[config.mk]
export PLATFORM = asap7
export DESIGN_NAME = piece_plotter
export DESIGN_NICKNAME = d
export VERILOG_FILES = /design/src/rtl/piece_plotter_pkg.sv /design/src/rtl/tile_scan_counter.sv /design/src/rtl/piece_plotter.sv
export SDC_FILE = /design/constraint.sdc
export NUM_CORES = 1
export LEC_CHECK = 0
export ABC_AREA = 0
export BUFFER_PORTS_ARGS = -buffer_cell BUFx2_ASAP7_75t_R
export CAP_MARGIN = 10
export CORE_UTILIZATION = 40
export CORNER = TC
export DETAILED_ROUTE_END_ITERATION = 8
export PLACE_DENSITY = 0.73
export SYNTH_ARGS = -nofsm -noshare
export SYNTH_HDL_FRONTEND = slang
export SYNTH_SLANG_ARGS = --single-unit
[constraint.sdc]
# times in ps, capacitances in fF
create_clock -name clk -period 370 [get_ports clk]
set_input_delay 74 -clock clk [delete_from_list [all_inputs] [get_ports clk]]
set_output_delay 74 -clock clk [all_outputs]
set_load 0.5 [all_outputs]
[src/rtl/piece_plotter_pkg.sv]
// piece_plotter_pkg
//   Shared types and constants for the piece plotter block.
//   - state_e          : plotter FSM states (IDLE, DRAW, DONE)
//   - VGA_X_W/VGA_Y_W  : VGA adapter coordinate widths
//   - COLOUR_W         : VGA colour width
//   - BLACK/GREEN/WHITE: common 3-bit VGA colours
package piece_plotter_pkg;

    localparam int unsigned VGA_X_W  = 8;
    localparam int unsigned VGA_Y_W  = 7;
    localparam int unsigned COLOUR_W = 3;

    localparam logic [COLOUR_W-1:0] BLACK = 3'b000;
    localparam logic [COLOUR_W-1:0] GREEN = 3'b010;
    localparam logic [COLOUR_W-1:0] WHITE = 3'b111;

    typedef enum logic [1:0] {
        IDLE = 2'd0,
        DRAW = 2'd1,
        DONE = 2'd2
    } state_e;

endpackage

[src/rtl/tile_scan_counter.sv]
// tile_scan_counter
//   Row-major (cx, cy) walker over a TILE x TILE square.
//   Ports:
//     clk    in  : clock, rising edge
//     rst    in  : asynchronous active-high reset
//     clr_i  in  : synchronous clear of both counters (wins over en_i)
//     en_i   in  : advance one pixel
//     cx_o   out : current column
//     cy_o   out : current row
//     last_o out : high at (TILE-1, TILE-1)
module tile_scan_counter #(
    parameter int unsigned TILE = 4,
    parameter int unsigned CW   = (TILE > 1) ? $clog2(TILE) : 1
) (
    input  logic          clk,
    input  logic          rst,
    input  logic          clr_i,
    input  logic          en_i,
    output logic [CW-1:0] cx_o,
    output logic [CW-1:0] cy_o,
    output logic          last_o
);

    localparam logic [CW-1:0] CMax = CW'(TILE - 1);

    logic [CW-1:0] cx_q, cx_d;
    logic [CW-1:0] cy_q, cy_d;

    assign last_o = (cx_q == CMax) && (cy_q == CMax);
    assign cx_o   = cx_q;
    assign cy_o   = cy_q;

    always_comb begin
        cx_d = cx_q;
        cy_d = cy_q;
        if (clr_i) begin
            cx_d = '0;
            cy_d = '0;
        end else if (en_i) begin
            if (cx_q == CMax) begin
                cx_d = '0;
                // Explicit wrap: TILE need not be a power of two.
                cy_d = (cy_q == CMax) ? '0 : cy_q + 1'b1;
            end else begin
                cx_d = cx_q + 1'b1;
            end
        end
    end

    always_ff @(posedge clk or posedge rst) begin
        if (rst) begin
            cx_q <= '0;
            cy_q <= '0;
        end else begin
            cx_q <= cx_d;
            cy_q <= cy_d;
        end
    end

endmodule

[src/rtl/piece_plotter.sv]
// piece_plotter
//   Draws one filled TILE x TILE square on the VGA frame buffer, one pixel
//   write per cycle in row-major order, then pulses done for one cycle.
//   Optional build macro: PIECE_PLOTTER_BORDER_EN -- edge pixels of the tile
//   are written with BORDER_COLOUR instead of the latched colour.
//   Ports:
//     clk        in  : clock, rising edge
//     resetn     in  : asynchronous reset, ACTIVE HIGH despite the name
//     start      in  : draw request, sampled only in IDLE
//     base_x     in  : tile top-left pixel X
//     base_y     in  : tile top-left pixel Y
//     colour     in  : piece colour
//     busy       out : high in DRAW and DONE (registered)
//     done       out : one-cycle completion pulse
//     plot       out : VGA adapter write enable
//     vga_x      out : pixel X (wraps mod 256)
//     vga_y      out : pixel Y (wraps mod 128)
//     vga_colour out : pixel colour
module piece_plotter
    import piece_plotter_pkg::*;
#(
    parameter int unsigned         TILE          = 4,
    parameter logic [COLOUR_W-1:0] BORDER_COLOUR = GREEN
) (
    input  logic                clk,
    input  logic                resetn,
    input  logic                start,
    input  logic [VGA_X_W-1:0]  base_x,
    input  logic [VGA_Y_W-1:0]  base_y,
    input  logic [COLOUR_W-1:0] colour,
    output logic                busy,
    output logic                done,
    output logic                plot,
    output logic [VGA_X_W-1:0]  vga_x,
    output logic [VGA_Y_W-1:0]  vga_y,
    output logic [COLOUR_W-1:0] vga_colour
);

    localparam int unsigned CW = (TILE > 1) ? $clog2(TILE) : 1;

    state_e                state_q;
    logic [VGA_X_W-1:0]    bx_q;
    logic [VGA_Y_W-1:0]    by_q;
    logic [COLOUR_W-1:0]   col_q;
    logic                  busy_q, done_q, plot_q;
    logic [VGA_X_W-1:0]    vga_x_q;
    logic [VGA_Y_W-1:0]    vga_y_q;
    logic [COLOUR_W-1:0]   vga_col_q;

    logic                  cnt_clr, cnt_en, cnt_last;
    logic [CW-1:0]         cx, cy;
    logic [COLOUR_W-1:0]   pix_colour;

    assign cnt_clr = (state_q == IDLE) && start;
    assign cnt_en  = (state_q == DRAW);

    tile_scan_counter #(
        .TILE (TILE),
        .CW   (CW)
    ) u_scan (
        .clk    (clk),
        .rst    (resetn),
        .clr_i  (cnt_clr),
        .en_i   (cnt_en),
        .cx_o   (cx),
        .cy_o   (cy),
        .last_o (cnt_last)
    );

`ifdef PIECE_PLOTTER_BORDER_EN
    localparam logic [CW-1:0] CMax = CW'(TILE - 1);
    logic is_border;
    assign is_border  = (cx == '0) || (cx == CMax) || (cy == '0) || (cy == CMax);
    assign pix_colour = is_border ? BORDER_COLOUR : col_q;
`else
    logic unused_border;
    assign unused_border = ^BORDER_COLOUR;
    assign pix_colour    = col_q;
`endif

    // Single-process FSM; every output is a register updated from state_q.
    always_ff @(posedge clk or posedge resetn) begin
        if (resetn) begin
            state_q   <= IDLE;
            bx_q      <= '0;
            by_q      <= '0;
            col_q     <= '0;
            busy_q    <= 1'b0;
            done_q    <= 1'b0;
            plot_q    <= 1'b0;
            vga_x_q   <= '0;
            vga_y_q   <= '0;
            vga_col_q <= BLACK;
        end else begin
            unique case (state_q)
                IDLE: begin
                    busy_q <= 1'b0;
                    done_q <= 1'b0;
                    plot_q <= 1'b0;
                    if (start) begin
                        bx_q    <= base_x;
                        by_q    <= base_y;
                        col_q   <= colour;
                        state_q <= DRAW;
                    end
                end
                DRAW: begin
                    busy_q    <= 1'b1;
                    done_q    <= 1'b0;
                    plot_q    <= 1'b1;
                    vga_x_q   <= bx_q + VGA_X_W'(cx);
                    vga_y_q   <= by_q + VGA_Y_W'(cy);
                    vga_col_q <= pix_colour;
                    if (cnt_last) begin
                        state_q <= DONE;
                    end
                end
                DONE: begin
                    busy_q  <= 1'b1;
                    done_q  <= 1'b1;
                    plot_q  <= 1'b0;
                    state_q <= IDLE;
                end
                default: begin
                    state_q <= IDLE;
                end
            endcase
        end
    end

    assign busy       = busy_q;
    assign done       = done_q;
    assign plot       = plot_q;
    assign vga_x      = vga_x_q;
    assign vga_y      = vga_y_q;
    assign vga_colour = vga_col_q;

endmodule

==> Yosys cells after proc, flatten, opt, wreduce, memory -nomap -nowiden <==
Cells that the tools add are included.
{ "word_totals": {"output_inout_bits": 21, "ff_bits": 45, "inputBits": 21} }
{ "classes": {"addsub": 4, "eq_ne": 6, "n_reduce_logical": 14, "n_mux": 13} }
{ "ops": {"columns": ["op", "count"], "rows": [
  ["2-bit two-way mux", 9],
  ["2-bit nonzero test", 5],
  ["8-bit by 2-bit adder with 8-bit output", 1],
  ["7-bit by 2-bit adder with 7-bit output", 1],
  ["2-bit == test (second input constant)", 3],
  ["1-bit one-hot mux with 2 select lines", 3],
  ["2-bit AND reduction", 3],
  ["2-bit OR reduction", 3],
  ["2-bit by 1-bit adder with 2-bit output (second input constant)", 2],
  ["2-bit one-hot mux with 2 select lines", 1],
  ["2-bit by 1-bit == test with 1-bit output (second input constant)", 1],
  ["1-bit logical AND", 2],
  ["2-bit zero test", 1],
  ["2-bit by 1-bit inequality test with 1-bit output (second input constant)", 1],
  ["2-bit inequality test (second input constant)", 1]
]} }

==> Logic depth before layout (Yosys ltp) <==
Gate-level depths: netlist (run 1).
{ "logic_depth": {"word_depth": 5, "ltp_mapped": 6, "mapped_depth_nobuf": 5} }

==> Modules after synthesis <==
Synthesis (run 1) repeated with hierarchy kept, for this count alone.
{ "unflattened": {"cells_unflattened": 210, "hier_area_um2": 32.207} }
{ "by_module_without_submodules": {"columns": ["module", "cells_per_inst", "n_inst", "area_each_um2"], "rows": [
  ["piece_plotter", 184, 1, 29.014],
  ["tile_scan_counter", 26, 1, 3.193]
]} }

==> Least setup slack after synthesis (run 1) <==
No wires, ideal clock.
{ "synth_timing": {"path_type": "register to register", "startpoint": "reg u_scan.cx_q[1], in the netlist u_scan.cx_o[1]", "endpoint": "reg vga_x_q[6], in the netlist vga_x[6]", "t_arrival_ps": 263.0, "required_ps": 361.5, "setup_time_ps": 8.5, "path_stages_with_launch": 6, "setup_slack_ps": 98.5, "cell_sequence": "DFFASRHQNx1 > INVx1 > FAx1 > OR5x1 > OA211x2 > AO22x2"} }
{ "synth_between": {"elab_chain_len": 1} }
{ "synth_rtl": {"columns": ["item", "line_no", "source"], "rows": [
  ["start: declaration", "tile_scan_counter.sv:26", "logic [CW-1:0] cx_q, cx_d;"],
  ["start signal: assignment", "tile_scan_counter.sv:52", "cx_q <= '0;"],
  ["start signal: assignment", "tile_scan_counter.sv:55", "cx_q <= cx_d;"],
  ["8-bit by 2-bit adder with 8-bit output", "piece_plotter.sv:111", "vga_x_q <= bx_q + VGA_X_W'(cx);"],
  ["end signal: assignment", "piece_plotter.sv:111", null],
  ["end: declaration", "piece_plotter.sv:46", "logic [VGA_X_W-1:0] vga_x_q;"]
]} }
No other way between the ends.
A chain may end at the register's enable or synchronous reset.

==> Final worst setup path (run 1) <==
Same ends and word-level chain as after synthesis.

==> results.cfg, run 1 <==
[floorplanning]
num_io_pins = 42
num_rows = 32
initial_utilization_pct = 41.63
die-height_um = 10.95
die-area_um2 = 119.9
die_w_um = 10.95
core_area_um2 = 76.98

[drt]
wl_m2_um = 230
avgRoutedWirePerCell_um = 1.606
drtIter0Drc = 58
drc = 0
first_pass_iters = 3
dr_total_vias = 2063
via_per_inst = 5.844
drt-total-wl_um = 567
antenna_left = 0
wl_m3_um = 266
dr_wl_m4_um = 52

[worst_setup_path]
worst-path-buf-inv = 1
crit_type = register to register
end_kind = register
path_cells = INVx1, FAx1, OR5x1, OA211x2, AO22x2
slowest_stage = DFFASRHQNx1
crit_required_ps = 424
cp_max_fo = 5
startpoint_type = register
slowest_delay_ps = 75
critical-path-top-delay-family = flip-flops
arrival_ps = 341

[grt]
grt_use_m3_pct = 10.68
grt_pass1_wl_um = 929
grt_max_degree = 46
grt_use_m4_pct = 2.559
grt.total_usage_pct = 5.992
grt_use_m2_pct = 14.44
grt_pass1_vias = 1920
busiest_layer = M2
grt_overflow = 0

[clocking]
cts_tree = done
cts_resized = 0
htree_levels = 2
clockRootBuffer = BUFx2
cts_setup_buffers = 0
cts_max_path_buffers = 2
cts.clk_slew.worst_paths_ps = 38
cts_hold_buffers = 0
clkSinkCount = 45
clock_latency_ps = 55
numCtsBuffers = 5

[logic_synthesis]
synth_area_per_cell_um2 = 0.1579
synth.distinct_cells = 28
synth_commonest_cells = DFFASRHQNx1, INVx1, OA21x2, NAND2x1, AO21x1
ys_seq_area_share_pct = 53.23
syn_area_um2 = 32.05
yosys_warnings = 1
ys_top_cells_by_area = DFFASRHQNx1, OA21x2, NAND2x1
synth-async-reset-ratio_pct = 100.0
synth-main-ff-cell = DFFASRHQNx1
synth_cells = 203
yosys.area.top_type_share_pct = 53.23
synth_top_area_cell = DFFASRHQNx1
synth_most_common_cell = DFFASRHQNx1
ys_seq_elements = 45

[timing]
layout_min_cycle_time_ps = 286.9
setup_viol = 0
maxSlewHeadroom_pct = 37.19
setup_tns_ps = 0
rsz0062_at_grt = no
worstMarginPinSlew_ps = 201.0
hold_viol = 0
final.setup_skew_ps = 5.640
timing.final.crit_share_pct = 77.54
max_freq_mhz = 3486
drv_slew = 0

[placed_design]
hpwl_um = 406.2
place_inst = 345
place_congestion = 0.5207
port_buffers = 41

[power_and_ir_drop]
p_per_area_mw_per_mm2 = 19370
irDropWorstVdd_mv = 3.697
total_leakage_power_nw = 23.55

[job]
max_cap_violations = 0

[finish]
diodes = 0
fin_util_pct = 50.59
syn_to_final_growth_pct = 21.52
drive_gt1_share_pct = 34.26
fin_cells = 353
nFillCells = 429
nNetsFinal = 311

[hold_path]
hold_class = input port to register

[outcome]
outcome = completed
-- per-stage QoR --
step	hold WS, ps	total power [mW]	instance area, um2	worst slack (ps)
global route	28.57	0.7851	38.94	75.24
CTS	32.44	0.7595	38.94	84.18
detailed placement	58.58	0.6979	38.36	85.37
finish	33.36	0.7545	38.94	83.10
global placement	58.59	0.6909	38.36	89.12
floorplan	56.11	0.6287	33.97	98.52
-- where the power goes --
| part | internal (mW) | total (mW) | switching [mW] |
|---|---|---|---|
| combinational | 0.215 | 0.377 | 0.161 |
| sequential | 0.250 | 0.313 | 0.0632 |
| clock | 0.0217 | 0.0649 | 0.0433 |
-- cell type report --
| type | count | area, um2 | share of cell area (%) |
|---|---|---|---|
| flip-flops and latches | 45 | 17.06 | 43.80 |
| multi-input cells | 118 | 12.87 | 33.06 |
| repair buffers | 44 | 3.310 | 8.499 |
| tie cells | 45 | 1.968 | 5.054 |
| well taps | 64 | 1.866 | 4.792 |
| inverters | 29 | 1.283 | 3.295 |
| clock buffers | 8 | 0.5832 | 1.498 |
-- flip-flops by register name, indices dropped and copies added, names as in the netlist --
name	cells
bx_q	8
vga_x	8
by_q	7
vga_y	7
col_q	3
vga_colour	3
state_q	2
u_scan.cx_o	2
u_scan.cy_o	2
busy	1
done	1
plot	1
-- worst paths after layout --
path | from | end | slack (ps) | cells past startpoint
max | u_scan.cx_o[1] | vga_x[6] | 83 | 5
min | base_x[5] | bx_q[5] | 33 | 2
max reg2reg | u_scan.cx_o[1] | vga_x[6] | 83 | 5
min reg2reg | vga_y[1] | vga_y[1] | 56 | 1
max in group asynchronous | resetn | vga_x[2] | 266 | 2
min in group asynchronous | resetn | plot | 59 | 2
-- per-layer routing --
metal  up-vias  part of all wire (%)
M6           0                     0
M7           -                     0
M1         788                     -
M2        1147                    41
M3         106                    47
M4          22                   9.2
M5           0                   3.2
-- cells by family (layout without fill, tap and decap cells) --
group | Yosys count | after routing | share of synthesized area [%]
AOI/OAI and AO/OA | 56 | 56 | 19.47
xor gates and xnor gates | 9 | 9 | 4.504
adders and majority gates | 2 | 2 | 1.274
buffers and inverters | 39 | 81 | 6.460
DFF | 45 | 45 | 53.23
other | 1 | 45 | 0.1365
and+or+nand+nor | 51 | 51 | 14.92
-- placed cells by master (no fill, tap or decap), drive strengths merged, types with 4 or more instances in the layout --
cell type and count:
AND3 7, AO21 10, AOI21 5, BUF 52, DFFASRHQN 45, INV 29, NAND2 19, NOR2 4
OA21 26, OAI21 8, OR3 8, TIEHI 45, XNOR2 5, XOR2 4
No activity file was read; power rests on OpenSTA's default activity.
==> run 2, diff against run 1 <==
--- a/config.mk
+++ b/config.mk
@@ -11,7 +11,7 @@
 export CORE_UTILIZATION = 40
 export CORNER = TC
 export DETAILED_ROUTE_END_ITERATION = 8
-export PLACE_DENSITY = 0.73
+export PLACE_DENSITY = 0.75
 export SYNTH_ARGS = -nofsm -noshare
 export SYNTH_HDL_FRONTEND = slang
 export SYNTH_SLANG_ARGS = --single-unit
==> constraint.sdc (replaced) <==
# times in ps, capacitances in fF
create_clock -name clk -period 260 [get_ports clk]
set_input_delay 52 -clock clk [delete_from_list [all_inputs] [get_ports clk]]
set_output_delay 52 -clock clk [all_outputs]
set_load 0.5 [all_outputs]
==> run 2 against run 1 <==
  * Critical path depth did not move
  * Combinational power rose by 55%
  * Wire length fell by 2.3%
  * Die area did not move
  * Cell count rose by 3.4%
  * Flip-flop and latch count did not move
  * Power rose by 49%
  * Fmax rose by 15%
  * Critical path type unchanged
  * Critical endpoint is now vga_y[6]
  * Largest cell class unchanged
==> results.cfg, run 2 (synthesis results as in run 1) <==
[hold_path]
hold_class = input port to asynchronous set/reset pin

[worst_setup_path]
end_kind = register
arrival_ps = 289
ff2ff_setup_slack_ps = 11
crit_required_ps = 300
path_cells = INVx1, FAx1, OR5x1, XNOR2x2, OAI21x1
r2r-start = u_scan.cy_o[1]
crit_type = register to register
startpoint_type = register
critical-path-top-delay-family = flip-flops
reg2reg_to = vga_y[6]
slowest_delay_ps = 64
slowest_stage = DFFASRHQNx1
cp_max_fo = 5
worst-path-buf-inv = 1
rr_worst_depth = 5

[drt]
via_per_inst = 5.778
first_pass_iters = 2
avgRoutedWirePerCell_um = 1.518
drtIter0Drc = 14
drc = 0
drt-total-wl_um = 554
dr_total_vias = 2109
antenna_left = 0

[clocking]
cts.clk_slew.worst_paths_ps = 46
numCtsBuffers = 5
cts_max_path_buffers = 2
cts_setup_buffers = 0
clock_latency_ps = 58
clockRootBuffer = BUFx2
clkSinkCount = 45
cts_resized = 0
htree_levels = 2
cts_hold_buffers = 0
cts_tree = done

[grt]
grt.total_usage_pct = 5.945
grt_overflow = 0
grt_max_degree = 30
grt_pass1_wl_um = 913
grt_pass1_vias = 1881

[floorplanning]
die-height_um = 10.95
initial_utilization_pct = 41.63
num_rows = 32
die-area_um2 = 119.9
core_area_um2 = 76.98
num_io_pins = 42
die_w_um = 10.95

[timing]
drv_slew = 0
max_freq_mhz = 4017
holdWs_ps = 2.906
maxSlewHeadroom_pct = 71.03
final.setup_skew_ps = 6.635
layout_min_cycle_time_ps = 249.0
timing.final.crit_share_pct = 95.76
rsz0062_at_grt = no
worstMarginPinSlew_ps = 92.70
setup_viol = 0
hold_viol = 0

[power_and_ir_drop]
total_leakage_power_nw = 25.43
irDropWorstVdd_mv = 6.482
p_per_area_mw_per_mm2 = 27810

[finish]
mostFrequentLayoutCell = BUFx2
nFillCells = 419
fin_area_um2 = 40.44
diodes = 0
multi_input_area_um2 = 12.87
final_cell_mix = BUFx2, DFFASRHQNx1, TIEHIx1
syn_to_final_growth_pct = 26.20
nNetsFinal = 323
drive_gt1_share_pct = 37.21
ff_latch_area_um2 = 17.06

[placed_design]
port_buffers = 41
hpwl_um = 425.8
place_area_um2 = 39.48
place_congestion = 0.5344

[job]
max_cap_violations = 0

[outcome]
outcome = completed
-- run 2: worst reg2reg max path: cells and delay by family (launching register included) --
kind,cells,stage delay (ps)
xor+xnor,1,28
flops,1,64
buf+inv,1,26
fa+ha+maj,1,47
compound gates,1,12
simple gates,1,56
-- run 2: metrics by stage --
stage	util (%)	power, mW	std cells	TNS, ps	setup WS, ps
after floorplan	-	0.8963	247	-3.500	-3.500
after global placement	51.29	1.019	357	0	18.51
after detailed placement	51.29	1.025	357	0	15.87
after CTS	52.54	1.130	365	0	11.78
after global routing	52.54	1.171	365	0	4.528
final	52.54	1.125	365	0	11.04
-- run 2: area by class of cell --
cell class,count,area share (%)
Sequential cell,45,42.18
Clock inverter,2,0.9733
Timing Repair Buffer,56,10.92
Tap cell,64,4.614
Inverter,29,3.208
Multi-Input combinational cell,118,31.83
Tie cell,45,4.867
Clock buffer,6,1.406
-- run 2: per-layer routing --
metal  wire, um  share of wire, %  global-route usage [%]
M7            0                 0                       0
M6            0                 0                       0
M5           16               2.9                   1.622
M4           61                11                   2.692
M3          251                45                   10.30
M2          224                40                   14.84
-- run 2: worst max path at each step --
| stage | start | endpoint | slack (ps) | cells past startpoint |
|---|---|---|---|---|
| 4_1_cts | u_scan.cx_o[1] | vga_x[5] | 12 | 6 |
| 3_5_place_dp | u_scan.cx_o[1] | vga_x[5] | 16 | 6 |
| 6_report | u_scan.cy_o[1] | vga_y[6] | 11 | 5 |
| 2_1_floorplan | u_scan.cx_o[0] | vga_x[6] | -3 | 6 |
| 5_1_grt | u_scan.cy_o[1] | vga_y[6] | 5 | 5 |
| 3_3_place_gp | u_scan.cx_o[1] | vga_x[5] | 19 | 6 |
-- run 2: power by group --
| group | switching, mW | total [mW] | internal (mW) |
|---|---|---|---|
| logic | 0.250 | 0.585 | 0.335 |
| registers | 0.0740 | 0.428 | 0.354 |
| clock network | 0.0708 | 0.111 | 0.0404 |
==> run 3, diff against run 2 <==
--- a/config.mk
+++ b/config.mk
@@ -11,6 +11,7 @@
 export CORE_UTILIZATION = 40
 export CORNER = TC
 export DETAILED_ROUTE_END_ITERATION = 8
+export HOLD_SLACK_MARGIN = 12.0
 export PLACE_DENSITY = 0.75
 export SYNTH_ARGS = -nofsm -noshare
 export SYNTH_HDL_FRONTEND = slang
==> run 3 against run 2 <==
  * Sequential power barely moved
  * Fmax barely moved
  * Clock-buffer cell count did not move
  * Setup slack barely moved
  * Critical endpoint unchanged
==> results.cfg, run 3 (synthesis results as in run 1) <==
[worst_setup_path]
slowest_stage = DFFASRHQNx1
startpoint_type = register
crit_required_ps = 300
rr_worst_depth = 5
cp_max_fo = 5
path_cells = INVx1, FAx1, OR5x1, XNOR2x2, OAI21x1
slowest_delay_ps = 64
cp.depth = 5
critical-path-top-delay-family = flip-flops
arrival_ps = 289
end_kind = register
critPathLaunch = u_scan.cy_o[1]
worst-path-buf-inv = 1
ff2ff_setup_slack_ps = 11
crit_type = register to register
r2r-start = u_scan.cy_o[1]
reg2reg_to = vga_y[6]

[drt]
drtIter0Drc = 32
antenna_left = 0
drc = 0
first_pass_iters = 2
avgRoutedWirePerCell_um = 1.453
drt-total-wl_um = 555
dr_total_vias = 2159
via_per_inst = 5.652

[placed_design]
place_area_um2 = 39.48
port_buffers = 41
pre_cts_ws_ps = 15.87
place_congestion = 0.5344
hpwl_um = 425.8

[timing]
worstMarginPinSlew_ps = 92.61
worst_slack_ps = 11.05
max_freq_mhz = 4017
drv_slew = 0
final.setup_skew_ps = 6.633
hold_viol = 0
setup_viol = 0
setup_tns_ps = 0
layout_min_cycle_time_ps = 248.9
rsz0062_at_grt = no
timing.final.crit_share_pct = 95.75
maxSlewHeadroom_pct = 71.06

[grt]
grt_use_m3_pct = 10.65
grt_use_m2_pct = 14.90
grt_max_degree = 30
grt_overflow = 0
grt_pass1_vias = 1958
grt_pass1_wl_um = 935
busiest_layer = M2
grt.total_usage_pct = 6.033
grt_use_m4_pct = 2.659

[finish]
fin_util_pct = 54.15
drive_gt1_share_pct = 40.57
nNetsFinal = 340
syn_to_final_growth_pct = 30.07
fin_area_um2 = 41.68
final_cell_mix = BUFx2, DFFASRHQNx1, TIEHIx1
diodes = 0
mostFrequentLayoutCell = BUFx2

[power_and_ir_drop]
p_per_area_mw_per_mm2 = 27060
irDropWorstVdd_mv = 6.801
total_leakage_power_nw = 26.59

[floorplanning]
die_w_um = 10.95
die-height_um = 10.95
num_io_pins = 42
core_area_um2 = 76.98
initial_utilization_pct = 41.63
die-area_um2 = 119.9
num_rows = 32

[job]
max_cap_violations = 0

[clocking]
cts_tree = done
clkSinkCount = 45
numCtsBuffers = 5
cts_max_path_buffers = 2
clockRootBuffer = BUFx2
clock_latency_ps = 57
cts.clk_slew.worst_paths_ps = 46
cts_resized = 0
htree_levels = 2

[outcome]
outcome = completed

[hold_path]
hold_class = input port to asynchronous set/reset pin
-- run 3: cell type report --
| cell class | count | area (um2) |
|---|---|---|
| Sequential cell | 45 | 17.06 |
| Tie cell | 45 | 1.968 |
| Clock buffer | 6 | 0.5686 |
| Timing Repair Buffer | 73 | 5.657 |
| Clock inverter | 2 | 0.3937 |
| Inverter | 29 | 1.298 |
| Tap cell | 64 | 1.866 |
| Multi-Input combinational cell | 118 | 12.87 |
| Fill cell | 410 | 35.30 |
-- run 3: report_power, final --
part	internal, mW	switching [mW]	total (mW)
logic	0.338	0.251	0.589
registers	0.354	0.0739	0.428
clock network	0.0404	0.0706	0.111
total	0.733	0.395	1.13
-- run 3: layer usage --
layer	vias up	wire length (um)
M1	846	-
M4	24	60
M5	0	16
M2	1168	224
M3	121	253
M6	0	0
M7	-	0
-- run 3: through the flow --
stage / hold slack (ps) / instances / power [mW]
after floorplan: 56.11 / 247 / 0.8963
final: 19.86 / 382 / 1.128
after detailed placement: 58.11 / 357 / 1.025
after global placement: 58.16 / 357 / 1.019
after CTS: 22.32 / 382 / 1.134
after global routing: 17.65 / 382 / 1.175
-- run 3: repair_timing --
action | CTS | global route
hold buffers | 17 | 0
hold endpoints to repair | 35 | 0
setup buffers | 0 | 0
-- run 3: worst register-to-register path, stage delays in order (launching register included) --
cell         delay (ps)
DFFASRHQNx1          64
INVx1                26
FAx1                 47
OR5x1                56
XNOR2x2              28
OAI21x1              12
-- run 3: worst max path at each step --
| stage | endpoint | slack, ps |
|---|---|---|
| after detailed placement | vga_x[5] | 16 |
| after floorplan | vga_x[6] | -3 |
| after global placement | vga_x[5] | 19 |
| after global routing | vga_y[6] | 5 |
| final | vga_y[6] | 11 |
| after CTS | vga_x[5] | 12 |
